File: config.mk
export PLATFORM = ihp-sg13g2
export DESIGN_NAME = board_access_ctrl
export DESIGN_NICKNAME = d
export VERILOG_FILES = /design/src/rtl/board_access_ctrl.sv
export SDC_FILE = /design/constraint.sdc
export NUM_CORES = 1
export LEC_CHECK = 0
export ABC_AREA = 1
export BUFFER_PORTS_ARGS = -buffer_cell sg13g2_buf_2
export CORE_ASPECT_RATIO = 0.75
export CORE_MARGIN = 25
export CORE_UTILIZATION = 35
export DETAILED_ROUTE_END_ITERATION = 8
export GPL_TIMING_DRIVEN = 0
export PLACE_DENSITY_LB_ADDON = 0.2
export SLEW_MARGIN = 20
export SYNTH_ARGS = -nofsm -noshare
export SYNTH_HDL_FRONTEND = slang
export SYNTH_SLANG_ARGS = --single-unit
export TNS_END_PERCENT = 10
File: constraint.sdc
create_clock -name clk -period 4.05 [get_ports clk]
set_input_delay 0.405 -clock clk [delete_from_list [all_inputs] [get_ports clk]]
set_output_delay 0.405 -clock clk [all_outputs]
set_load 0.02 [all_outputs]
File: src/rtl/board_access_ctrl.sv
// Single-port arbiter for the 20x10 gameboard RAM: renderer reads, game-logic writes,
// and a line-clear sequencer that drops full rows and compacts the board downward.
module board_access_ctrl #(
  parameter int ROWS = 20,
  parameter int COLS = 10,
  parameter int CW   = 3
) (
  input  logic          clk,
  input  logic          rst,
  input  logic          rd_req,
  input  logic [4:0]    rd_row,
  input  logic [3:0]    rd_col,
  output logic          rd_valid,
  output logic [CW-1:0] rd_data,
  input  logic          wr_req,
  input  logic [4:0]    wr_row,
  input  logic [3:0]    wr_col,
  input  logic [CW-1:0] wr_data,
  output logic          wr_ack,
  input  logic          clr_start,
  output logic          clr_busy,
  output logic          clr_done,
  output logic [4:0]    lines_cleared,
  output logic [7:0]    ram_addr,
  output logic          ram_we,
  output logic [CW-1:0] ram_wdata,
  input  logic [CW-1:0] ram_rdata
);

  typedef enum logic [2:0] {IDLE, READ, EVAL, WRITE, NEXT, FILL, DONE} state_t;
  typedef struct packed {
    logic [7:0]    addr;
    logic          we;
    logic [CW-1:0] wdata;
  } ram_req_t;

  state_t                  state, state_nx;
  logic [5:0]              src, dst, src_nx, dst_nx;
  logic [3:0]              col, col_nx, own_col;
  logic [4:0]              lines_nx;
  logic [COLS-1:0][CW-1:0] rbuf;
  logic                    own_fsm, rd_pend, rd_inr;
  logic                    rd_grant, wr_grant, wr_ok, fsm_req, fsm_grant, row_full, last_col;
  logic [5:0]              fsm_row;
  ram_req_t                req;

  function automatic logic [7:0] cell_addr(input logic [5:0] r, input logic [3:0] c);
    return 8'(r) * 8'(COLS) + 8'(c);
  endfunction

  always_comb begin
    rd_grant  = rd_req && (rd_row < 5'(ROWS)) && (rd_col < 4'(COLS));
    wr_ok     = (wr_row < 5'(ROWS)) && (wr_col < 4'(COLS));
    wr_grant  = (state == IDLE) && !clr_start && !rd_req && wr_req && !wr_ack;
    fsm_req   = state inside {READ, WRITE, FILL};
    fsm_grant = fsm_req && !rd_grant;
    fsm_row   = (state == READ) ? src : dst;
    last_col  = (col == 4'(COLS-1));
    row_full  = 1'b1;
    for (int i = 0; i < COLS; i++)
      if (rbuf[i] == '0) row_full = 1'b0;

    req = '0;
    if (rd_grant) begin
      req.addr = cell_addr({1'b0, rd_row}, rd_col);
    end else if (fsm_grant) begin
      req.addr  = cell_addr(fsm_row, col);
      req.we    = (state != READ);
      req.wdata = (state == WRITE) ? rbuf[col] : '0;
    end else if (wr_grant && wr_ok) begin
      req.addr  = cell_addr({1'b0, wr_row}, wr_col);
      req.we    = 1'b1;
      req.wdata = wr_data;
    end
    // Port outputs are combinational; force them low while reset is held.
    if (!rst) req = '0;
  end

  assign ram_addr  = req.addr;
  assign ram_we    = req.we;
  assign ram_wdata = req.wdata;
  assign rd_data   = (rst && rd_inr) ? ram_rdata : '0;
  assign clr_busy  = (state != IDLE);
  assign clr_done  = (state == DONE);

  always_comb begin
    state_nx = state;
    src_nx   = src;
    dst_nx   = dst;
    col_nx   = col;
    lines_nx = lines_cleared;
    case (state)
      IDLE: if (clr_start) begin
        src_nx   = 6'(ROWS-1);
        dst_nx   = 6'(ROWS-1);
        col_nx   = '0;
        lines_nx = '0;
        state_nx = READ;
      end
      READ: if (fsm_grant) begin
        col_nx = last_col ? 4'd0 : col + 4'd1;
        if (last_col) state_nx = EVAL;
      end
      EVAL: if (!own_fsm) begin
        if (row_full) begin
          if (lines_cleared < 5'(ROWS)) lines_nx = lines_cleared + 5'd1;
          state_nx = NEXT;
        end else if (dst == src) begin
          dst_nx   = dst - 6'd1;
          state_nx = NEXT;
        end else begin
          state_nx = WRITE;
        end
      end
      WRITE: if (fsm_grant) begin
        col_nx = last_col ? 4'd0 : col + 4'd1;
        if (last_col) begin
          dst_nx   = dst - 6'd1;
          state_nx = NEXT;
        end
      end
      // dst below zero means every row was kept, so nothing is left to blank.
      NEXT: if (src == 6'd0) state_nx = dst[5] ? DONE : FILL;
            else begin
              src_nx   = src - 6'd1;
              state_nx = READ;
            end
      FILL: if (fsm_grant) begin
        col_nx = last_col ? 4'd0 : col + 4'd1;
        if (last_col) begin
          if (dst == 6'd0) state_nx = DONE;
          else dst_nx = dst - 6'd1;
        end
      end
      DONE:    state_nx = IDLE;
      default: state_nx = IDLE;
    endcase
  end

  always_ff @(posedge clk or negedge rst) begin
    if (!rst) begin
      state         <= IDLE;
      src           <= '0;
      dst           <= '0;
      col           <= '0;
      lines_cleared <= '0;
      own_fsm       <= 1'b0;
      own_col       <= '0;
      rd_pend       <= 1'b0;
      rd_inr        <= 1'b0;
      wr_ack        <= 1'b0;
    end else begin
      state         <= state_nx;
      src           <= src_nx;
      dst           <= dst_nx;
      col           <= col_nx;
      lines_cleared <= lines_nx;
      own_fsm       <= fsm_grant && (state == READ);
      own_col       <= col;
      rd_pend       <= rd_req;
      rd_inr        <= rd_grant;
      wr_ack        <= wr_grant;
    end
  end

  assign rd_valid = rd_pend;

  always_ff @(posedge clk)
    if (own_fsm) rbuf[own_col] <= ram_rdata;

endmodule

==> run metrics, run 1 <==
die height 180 µm; failing checks fanout limit; postcts setup bufs 0; Slew @ Worst Pin approximately 400 ps; most common cell in the netlist nand2_1; P&R area growth vs syn 19.6%; Post-Syn Area 7890 µm²; Pwr Total roughly 0.0035 W; TritonCTS clock tree built; max-slew violation count 0; Row Count 34; via count of the first global-routing pass 4411; Mapped Avg Cell Area roughly 13 µm²; Post-CTS Hold Buffers 0; Overall Global Routing Usage under 10%; CP Cell Sequence buf_16 -> inv_8 -> nand3_1 -> buf_4 -> buf_16 -> buf_1 -> nand2_2 -> nand3_1 -> o21ai_1 -> a21oi_2 -> nor2b_2 -> nand3_1 -> nand2_1 -> nand3_1 -> a21oi_1 -> buf_2; most frequent cells after synthesis nand2_1, inv_1, nor2_1; Final Cycle Share ~63%; delay-heaviest family, CP simple AND/OR/NAND/NOR gates; CTS root buf buf_8; Critical Path AT approximately 2200 ps; H-tree depth 4; CTS Buffer Depth 2; Max Cap Viol 0; setup TNS 0 ps; Gate Count Post-Synth between 600 and 700; pins over their fanout limit 1; crit end category output port; insertion delay to the later sink of the worst-skew pair roughly 300 ps; final setup fails 0; HP Class reg -> reg; type of origin of the critical path register; largest net degree at the start of global routing 17; # IOs between 50 and 60; top cell type by total area after synthesis dfrbpq_1; Most common cell on crit path nand3_1; DP Wirelength about 15 mm; crit path time final 2560 ps; Synth cell types 33; Resized cells post-CTS 0; ANT cells 0; NumNets Final 760; post-synthesis sequential area ratio between 30% and 40%; Leakage 842 nW; n_taps 0; Core Region 22200 µm²; starting DRC count in detailed routing 227; gr ovfl total 0; Crit-path slowest cell o21ai_1; post-synth top area share just under 40%; average wire per standard cell around 24 µm; Fillers 1428; Routed Antenna Nets 0; drt drc 0; CP max stage delay around 220 ps; Max rail drop VDD around 5200 µV; Hold Slack between 200 and 250 ps; drt pass-1 iters 4; clk sinks 62; DIE WIDTH between 200 and 250 µm; first-pass GRT wire length 28.4 mm; Worst Skew roughly 5 ps; antenna violations before repair 0; RSZ-0062 raised after global routing no; flops & latches, synth 62; detailed-route wire length ~18 mm; PortBufs slightly above 50; relative slew slack between 80% and 90%; Critical Path Fanout Max 8; WP data required between 3000 and 4000 ps; die area just over 40000 µm²; share of cells above drive strength 1 between 10% and 20%; synth warn 1; fmax approximately 0.4 GHz; Top FF cell, synth dfrbpq_1; Buf+Inv Stages, Crit Path 6; Final Hold Fails 0; critical setup path kind reg -> out; via count ~4300; CTS Buf Count 17; status complete, but fails checks; Reg clk slew, reported paths about 30 ps; gpl congestion between 0.5 and 0.6; via/cell ratio slightly below 6; Initial Util between 30% and 40%; pwr dens about 370 nW/µm²; dominant cells by area after synthesis dfrbpq_1, nand2_1, o21ai_1
## registers in the layout, indices dropped and copies added (netlist names)
name and flops:
col 4, dst 6, lines_cleared 5, own_col 4, own_fsm 1, rbuf 30
rd_inr 1, rd_valid 1, src 6, state 3, wr_ack 1
## per-stage QoR
| stage | instances | setup WS [ps] | instance area (µm²) | utilization [%] |
|---|---|---|---|---|
| 5_1_grt | 731 | 1220 | 9440 | 42.5 |
| 6_report | 731 | 1490 | 9440 | 42.5 |
| 3_3_place_gp | 696 | 1970 | 8560 | 38.5 |
| 3_5_place_dp | 712 | 1710 | 8680 | 39.1 |
| 2_1_floorplan | 645 | 2220 | 8100 | - |
| 4_1_cts | 731 | 1440 | 9440 | 42.5 |
## kinds of logic (layout without fill, tap and decap cells)
group,after synthesis,count (layout),synth area share (%)
and+or+nand+nor,295,295,30.2
DFF,62,62,38.5
AOI/OAI and AO/OA,128,128,15.5
xor gates and xnor gates,35,35,6.44
muxes,3,3,0.690
buffers and inverters,92,178,8.65
other,1,30,0.0920
## power by group
group          switching (W)  internal, W
combinational       0.000841     0.000560
sequential          0.000133      0.00118
clock               0.000230     0.000591
## layout by cell type, fill, tap and decap left out, types with 3 or more instances in the layout
cell type / count
a21o_1: 7
a21oi_1: 52
a22oi_1: 9
and2_1: 3
buf_1: 23
buf_16: 18
buf_2: 54
buf_8: 3
dfrbpq_1: 62
inv_1: 73
inv_2: 4
mux2_1: 3
nand2_1: 131
nand2_2: 5
nand2b_1: 9
nand3_1: 39
nor2_1: 66
nor2b_1: 6
nor3_1: 25
nor4_1: 3
o21ai_1: 57
tiehi: 30
xnor2_1: 19
xor2_1: 16
## routing by layer
layer	vias to the layer above	GRT usage [%]	wire, µm
Metal1	2263	-	-
Metal2	1946	13.0	8190
Metal3	61	11.3	9380
Metal4	0	0.0428	319
Metal5	-	0	0
## worst register-to-register path: cells and delay by family, from the launching register on
family	cells	stage delay, ps
flip-flops	1	190
buffers and inverters	3	340
AO/OA/AOI/OAI	2	240
AND/OR/NAND/NOR	6	890
## layout make-up
class	count	area (µm²)	area share, %
Timing Repair Buffer	67	579	6.13
Inverter	77	452	4.79
Multi-Input combinational cell	461	4160	44.1
Tie cell	30	218	2.31
Clock buffer	17	749	7.94
Clock inverter	2	10.9	0.115
Sequential cell	62	3040	32.2
Buffer	15	230	2.44
## path summary, 6_finish.rpt
| check | cells past startpoint | startpoint | endpoint | slack [ps] |
|---|---|---|---|---|
| worst min-delay path | 0 | col[2] | own_col[2] | 200 |
| max in group asynchronous | 4 | rst | col[0] | 3020 |
| worst max-delay path | 16 | state[2] | ram_addr[7] | 1490 |
| worst max register to register | 11 | col[1] | dst[5] | 2260 |
| worst min register to register | 0 | col[2] | own_col[2] | 200 |
| min in group asynchronous | 2 | rst | src[3] | 450 |
(Power assumes the default switching activity.)
==> inputs of run 2 (changes only) <==
ABC_AREA = 0   (was 1)
clock period = 2.6 ns   (was 4.05 ns; I/O delays follow)
==> run 2 against run 1 <==
Against the previous run: the run still ends with fanout limit unresolved; area after synthesis rose by 9.1%; worst setup slack worse by 1300 ps; sequential power increased by 49%; cell count fell by 2.9%; first-iteration DRC count grew 19%; sequential share of layout area shrank 2.5 points; non-clock buffer count is 48 higher; hold slack worse by 100 ps; clock power increased by 56%; sequential cell count is the same; utilization grew 0.37 points; highest routed layer is now Metal5.
==> run metrics, run 2 <==
pwr dens 538 nW/µm² (was 375 nW/µm²); delay-heaviest family, CP simple AND/OR/NAND/NOR gates (unchanged); CTS root buf buf_8 (unchanged); insertion delay to the later sink of the worst-skew pair 290 ps (was 300 ps); Compound-Gate Fraction of Synth Area 15.7% (was 15.5%); Top reg by flops rbuf (unchanged); Hold Slack 100 ps (was 204 ps); failing checks fanout limit (unchanged); most frequent cells after synthesis o21ai_1, dfrbpq_1, mux2_1 (was nand2_1, inv_1, nor2_1); WP data required 2340 ps (was 3640 ps); TritonCTS clock tree built (unchanged); Slew @ Worst Pin 514 ps (was 397 ps); die height 186 µm (was 180 µm); Metal4 WL post-DR 731 µm (was 319 µm); H-tree depth 4 (unchanged); Worst Skew 6.90 ps (was 4.91 ps); Leakage 914 nW (was 842 nW); final setup fails 0 (unchanged); Metal2 Wirelength 9.56 mm (was 8.19 mm); largest family of logic cells by synthesized area simple AND/OR/NAND/NOR gates (unchanged); Crit-path slowest cell and3_1 (was o21ai_1); Gate Count Post-Synth 585 (was 616); pins over their fanout limit 1 (unchanged); Initial Util 36.0% (was 35.5%); ANT cells 0 (unchanged); average wire per standard cell 28.2 µm (was 24.5 µm); most common cell in the netlist o21ai_1 (was nand2_1); PortBufs 42 (was 51); Synth cell types 39 (was 33); RSZ-0062 raised after global routing no (unchanged); DIE WIDTH 231 µm (was 223 µm); share of cells above drive strength 1 13.2% (was 12.6%); largest net degree at the start of global routing 17 (unchanged); synth warn 1 (unchanged); setup TNS 0 ps (unchanged); fmax 0.420 GHz; status complete, but fails checks (unchanged); Mapped Avg Cell Area 14.7 µm² (was 12.8 µm²); Reg clk slew, reported paths 30 ps (about the same); Buf+Inv Stages, Crit Path 6 (unchanged); via count of the first global-routing pass 4647 (was 4411); flops & latches, synth 62 (unchanged); registers with the most flip-flops rbuf x30, dst x6, src x6 (unchanged); first-pass GRT wire length 31.0 mm (was 28.4 mm); relative slew slack 79.5% (was 84.2%); crit end category output port (unchanged); detailed-route wire length 20.0 mm (was 17.9 mm); # IOs 53 (unchanged); CP Cell Sequence buf_16 -> buf_1 -> nor3_2 -> inv_2 -> nor4_2 -> and3_1 -> buf_8 -> buf_2 -> a22oi_1 -> o21ai_1 -> and2_1 -> buf_2 (was buf_16 -> inv_8 -> nand3_1 -> buf_4 -> buf_16 -> buf_1 -> nand2_2 -> nand3_1 -> o21ai_1 -> a21oi_2 -> nor2b_2 -> nand3_1 -> nand2_1 -> nand3_1 -> a21oi_1 -> buf_2); Overall Global Routing Usage 6.25% (was 6.06%); Post-Syn Area 8610 µm² (was 7890 µm²); top cell type by total area after synthesis dfrbpq_1 (unchanged); Row Count 35 (was 34); post-synthesis sequential area ratio 35.3% (was 38.5%); Max rail drop VDD 5790 µV (was 5240 µV); via count 4507 (was 4270); Final Cycle Share 91.5%; XOR/XNOR Fraction of Synth Area 7.59% (was 6.44%); Core Region 23900 µm² (was 22200 µm²); via/cell ratio 6.35 (was 5.84); max reg flops 30 (unchanged); Simple-Gate Fraction of Synth Area 21.3% (was 30.2%); most frequent cells in the layout buf_1, o21ai_1, dfrbpq_1, buf_2, mux2_1 (was nand2_1, inv_1, nor2_1, dfrbpq_1, o21ai_1); mux contribution to synthesized area 11.3% (was 0.690%); Most common cell on crit path buf_2 (was nand3_1); critical setup path kind reg -> out (unchanged); Routed Antenna Nets 0 (unchanged); starting DRC count in detailed routing 271 (was 227); antenna violations before repair 0 (unchanged); gr ovfl total 0 (unchanged); DP Wirelength 16.3 mm (was 14.8 mm); gpl congestion 0.531 (was 0.557); Top FF cell, synth dfrbpq_1 (unchanged); max-slew violation count 0 (unchanged); NumNets Final 739 (was 760); CTS Buffer Depth 2 (unchanged); Critical Path AT 2120 ps (was 2150 ps); dominant cells by area after synthesis dfrbpq_1, mux2_1, o21ai_1 (was dfrbpq_1, nand2_1, o21ai_1); CP max stage delay 220 ps (about the same); commonest non-fill, non-tap cell in the layout buf_1 (was nand2_1); drt pass-1 iters 4 (unchanged); postcts setup bufs 0 (unchanged); type of origin of the critical path register (unchanged); CTS Buf Count 17 (unchanged); P&R area growth vs syn 18.9% (was 19.6%); Critical Path Fanout Max 8 (unchanged); crit path time final 2380 ps; n_taps 0 (unchanged); fin util 42.9% (was 42.5%); Metal3 WL 9.71 mm (was 9.38 mm); Max Cap Viol 0 (unchanged); HP Class in -> reg (was reg -> reg); clk sinks 62 (unchanged); Pwr Total 0.00551 W (was 0.00353 W); die area 42900 µm² (was 40200 µm²); Final Hold Fails 0 (unchanged); Post-CTS Hold Buffers 0 (unchanged); post-synth top area share 35.3% (was 38.5%); drt drc 0 (unchanged)
## run 2: through the flow
stage | cells | instance area (µm²) | setup WS [ps]
2_1_floorplan | 614 | 8820 | 923
3_3_place_gp | 656 | 9200 | 606
3_5_place_dp | 691 | 9450 | 168
4_1_cts | 710 | 10200 | 97.3
5_1_grt | 710 | 10200 | 28.0
6_report | 710 | 10200 | 221
## run 2: worst reg2reg max path: stages (launching register included)
cell and delay, ps:
dfrbpq_1 190, buf_8 70, buf_1 200, xor2_1 120, nor4_1 180, nand3_1 160
nand2b_1 120, a221oi_1 160, buf_2 140, and2_1 100, buf_2 100, a22oi_1 80
inv_1 40
## run 2: report_power, final
group	internal, W	switching, W
Clock	0.000921	0.000360
Combinational	0.00104	0.00124
Sequential	0.00177	0.000176
## run 2: cells by family after synthesis
group | count (synthesis)
other cells | 1
mux | 47
xor+xnor | 45
compound gates | 138
flops | 62
buf+inv | 89
simple gates | 203
## run 2: metal layers
| layer | track usage (%) | vias to the layer above | part of all wire [%] |
|---|---|---|---|
| Metal5 | 0 | - | 0.015 |
| Metal4 | 0.0517 | 2 | 3.7 |
| Metal3 | 11.0 | 122 | 49 |
| Metal2 | 14.3 | 2061 | 48 |
| Metal1 | - | 2322 | - |
## run 2: path summary, 6_finish.rpt
| path | from | end | slack, ps | cells after the start |
|---|---|---|---|---|
| max | state[1] | ram_addr[3] | 220 | 12 |
| max reg2reg | dst[0] | dst[3] | 840 | 12 |
| min | rd_req | rd_valid | 100 | 1 |
| min reg2reg | col[3] | own_col[3] | 200 | 0 |
| max in group asynchronous | rst | own_col[2] | 1670 | 4 |
| min in group asynchronous | rst | own_col[3] | 360 | 2 |
## run 2: cell type report
class / count / area, µm²
inverter: 36 / 200
tie: 30 / 218
fill: 1465 / 13600
multi-input combinational: 433 / 4830
timing repair buffer: 77 / 637
buffer: 53 / 555
clock inverter: 2 / 10.9
clock buffer: 17 / 749
sequential: 62 / 3040
## run 2: what timing repair did
item,in CTS,in global routing
endpoints found under the setup margin,8,2
pin swaps,0,0
gates resized for setup,2,1
==> inputs of run 3 (changes only) <==
GPL_TIMING_DRIVEN = 1   (was 0)
==> run 3 against run 2 <==
Against the previous run: the flow still finishes with violations (fanout limit); worst setup slack gained 130 ps; register-to-register slack got worse by 120 ps; critical path depth decreased by 3; global-route usage down 0.35 points; clock skew down 0.78 ps; final area is 4.4% lower; die area unchanged; sequential power is 4% higher; critical path type unchanged.
==> run metrics, run 3 (synthesis results as in run 2) <==
status complete, but fails checks (unchanged); failing checks fanout limit (unchanged); CTS root buf buf_8 (unchanged); gpl congestion 0.549 (was 0.531); pins over their fanout limit 1 (unchanged); combinational share of power 37.5% (was 41.3%); WP data required 2340 ps (about the same); n_taps 0 (unchanged); Worst Skew 6.11 ps (was 6.90 ps); Worst R2R Path Depth 9 (was 12); drt pass-1 iters 4 (unchanged); DIE WIDTH 231 µm (unchanged); reg2reg end dst[2] (was dst[3]); largest net degree at the start of global routing 17 (unchanged); most frequent cells in the layout o21ai_1, dfrbpq_1, buf_2, mux2_1, buf_1 (was buf_1, o21ai_1, dfrbpq_1, buf_2, mux2_1); CTS Buf Count 17 (unchanged); H-tree depth 4 (unchanged); Critical Path Fanout Max 8 (unchanged); final setup fails 0 (unchanged); PortBufs 52 (was 42); Metal3 WL 9.29 mm (was 9.71 mm); average wire per standard cell 28.3 µm (was 28.2 µm); Pint 0.00357 W (was 0.00373 W); setup TNS 0 ps (unchanged); clock share of power 24.1% (was 23.3%); Critical Path AT 1980 ps (was 2120 ps); RSZ-0062 raised after global routing no (unchanged); NetSw 0.00172 W (was 0.00178 W); pwr dens 541 nW/µm² (was 538 nW/µm²); Leakage 930 nW (was 914 nW); Reg clk slew, reported paths 30 ps (about the same); registers with the most flip-flops rbuf x30, dst x6, src x6 (unchanged); via count of the first global-routing pass 4439 (was 4647); Core Region 23900 µm² (unchanged); Initial Util 36.0% (unchanged); Fillers 1502 (was 1465); relative slew slack 78.8% (was 79.5%); Resized cells post-CTS 0 (was 2); Top reg by flops rbuf (unchanged); fmax 0.445 GHz (was 0.420 GHz); postcts setup bufs 0 (unchanged); Post-CTS Hold Buffers 0 (unchanged); Max rail drop VDD 4630 µV (was 5790 µV); Final Cycle Share 86.3% (was 91.5%); Slew @ Worst Pin 531 ps (was 514 ps); Final Hold Fails 0 (unchanged); NumNets Final 701 (was 739); max reg flops 30 (unchanged); Hold Slack 99.3 ps (was 100 ps); first-pass GRT wire length 29.5 mm (was 31.0 mm); die area 42900 µm² (unchanged); critical setup path kind reg -> out (unchanged); TritonCTS clock tree built (unchanged); max-slew violation count 0 (unchanged); Critical Path Start state[1] (unchanged); reg2reg start dst[0] (unchanged); CP endpoint ram_we (was ram_addr[3]); CTS Buffer Depth 2 (unchanged); type of origin of the critical path register (unchanged); sequential share of power 38.4% (was 35.4%); via/cell ratio 6.36 (was 6.35); Overall Global Routing Usage 5.90% (was 6.25%); share of cells above drive strength 1 11.6% (was 13.2%); Max Cap Viol 0 (unchanged); die height 186 µm (unchanged); WHS Path Cells 1 (unchanged); DP Wirelength 15.2 mm (was 16.3 mm); ANT cells 0 (unchanged); P&R area growth vs syn 13.7% (was 18.9%); # IOs 53 (unchanged); detailed-route wire length 19.0 mm (was 20.0 mm); Metal2 Wirelength 9.27 mm (was 9.56 mm); via count 4277 (was 4507); drt drc 0 (unchanged); crit path time final 2240 ps (was 2380 ps); gr ovfl total 0 (unchanged); FF-to-FF setup slack 720 ps (was 840 ps); Routed Antenna Nets 0 (unchanged); commonest non-fill, non-tap cell in the layout o21ai_1 (was buf_1); clk sinks 62 (unchanged); antenna violations before repair 0 (unchanged); Row Count 35 (unchanged); crit end category output port (unchanged); HP Class in -> reg (unchanged); insertion delay to the later sink of the worst-skew pair 290 ps (about the same); starting DRC count in detailed routing 280 (was 271); Metal4 WL post-DR 431 µm (was 731 µm); Sw Share 32.6% (was 32.3%)
-- run 3: final cells by class --
type / count / area (µm²) / share of cell area [%]
multi-input cells: 433 / 4810 / 49.1
flip-flops and latches: 62 / 3040 / 31.0
repair buffers: 92 / 762 / 7.79
clock buffers: 17 / 749 / 7.66
tie cells: 30 / 218 / 2.23
inverters: 36 / 200 / 2.04
clock inverters: 2 / 10.9 / 0.111
-- run 3: per-stage QoR --
| step | cells | area, µm² | setup slack (ps) | utilization (%) | power [W] |
|---|---|---|---|---|---|
| after floorplan | 614 | 8820 | 923 | - | 0.00361 |
| after global placement | 653 | 9020 | 671 | 37.8 | 0.00398 |
| after detailed placement | 653 | 9020 | 645 | 37.8 | 0.00401 |
| after CTS | 672 | 9790 | 340 | 41.0 | 0.00531 |
| after global routing | 672 | 9790 | 144 | 41.0 | 0.00560 |
| final | 672 | 9790 | 355 | 41.0 | 0.00530 |
-- run 3: worst max-delay path: stages, from the launching register on --
cell	delay, ps
dfrbpq_1	190
buf_1	140
nor3_1	250
inv_2	100
nor4_1	230
and3_1	270
buf_1	200
a21oi_1	70
nor2_1	110
buf_2	130
-- run 3: power groups by stage --
stage	registers [W]	logic [W]	clock network, W
final	0.00203	0.00199	0.00128
after detailed placement	0.00204	0.00196	0
after CTS	0.00203	0.00198	0.00130
after global routing	0.00208	0.00218	0.00134
after global placement	0.00204	0.00194	0
after floorplan	0.00190	0.00171	0
-- run 3: worst min path at each step --
stage                 from         end  slack (ps)
floorplan           col[3]  own_col[3]         190
global placement    col[1]  own_col[1]         290
detailed placement  col[1]  own_col[1]         280
CTS                 rd_req    rd_valid          90
global route        rd_req    rd_valid          90
finish              rd_req    rd_valid         100
-- run 3: per-layer routing --
layer | global-route usage, % | part of all wire [%] | vias to the layer above
Metal5 | 0 | 0.011 | -
Metal4 | 0 | 2.3 | 2
Metal3 | 10.1 | 49 | 83
Metal2 | 13.9 | 49 | 1958
Metal1 | - | - | 2234
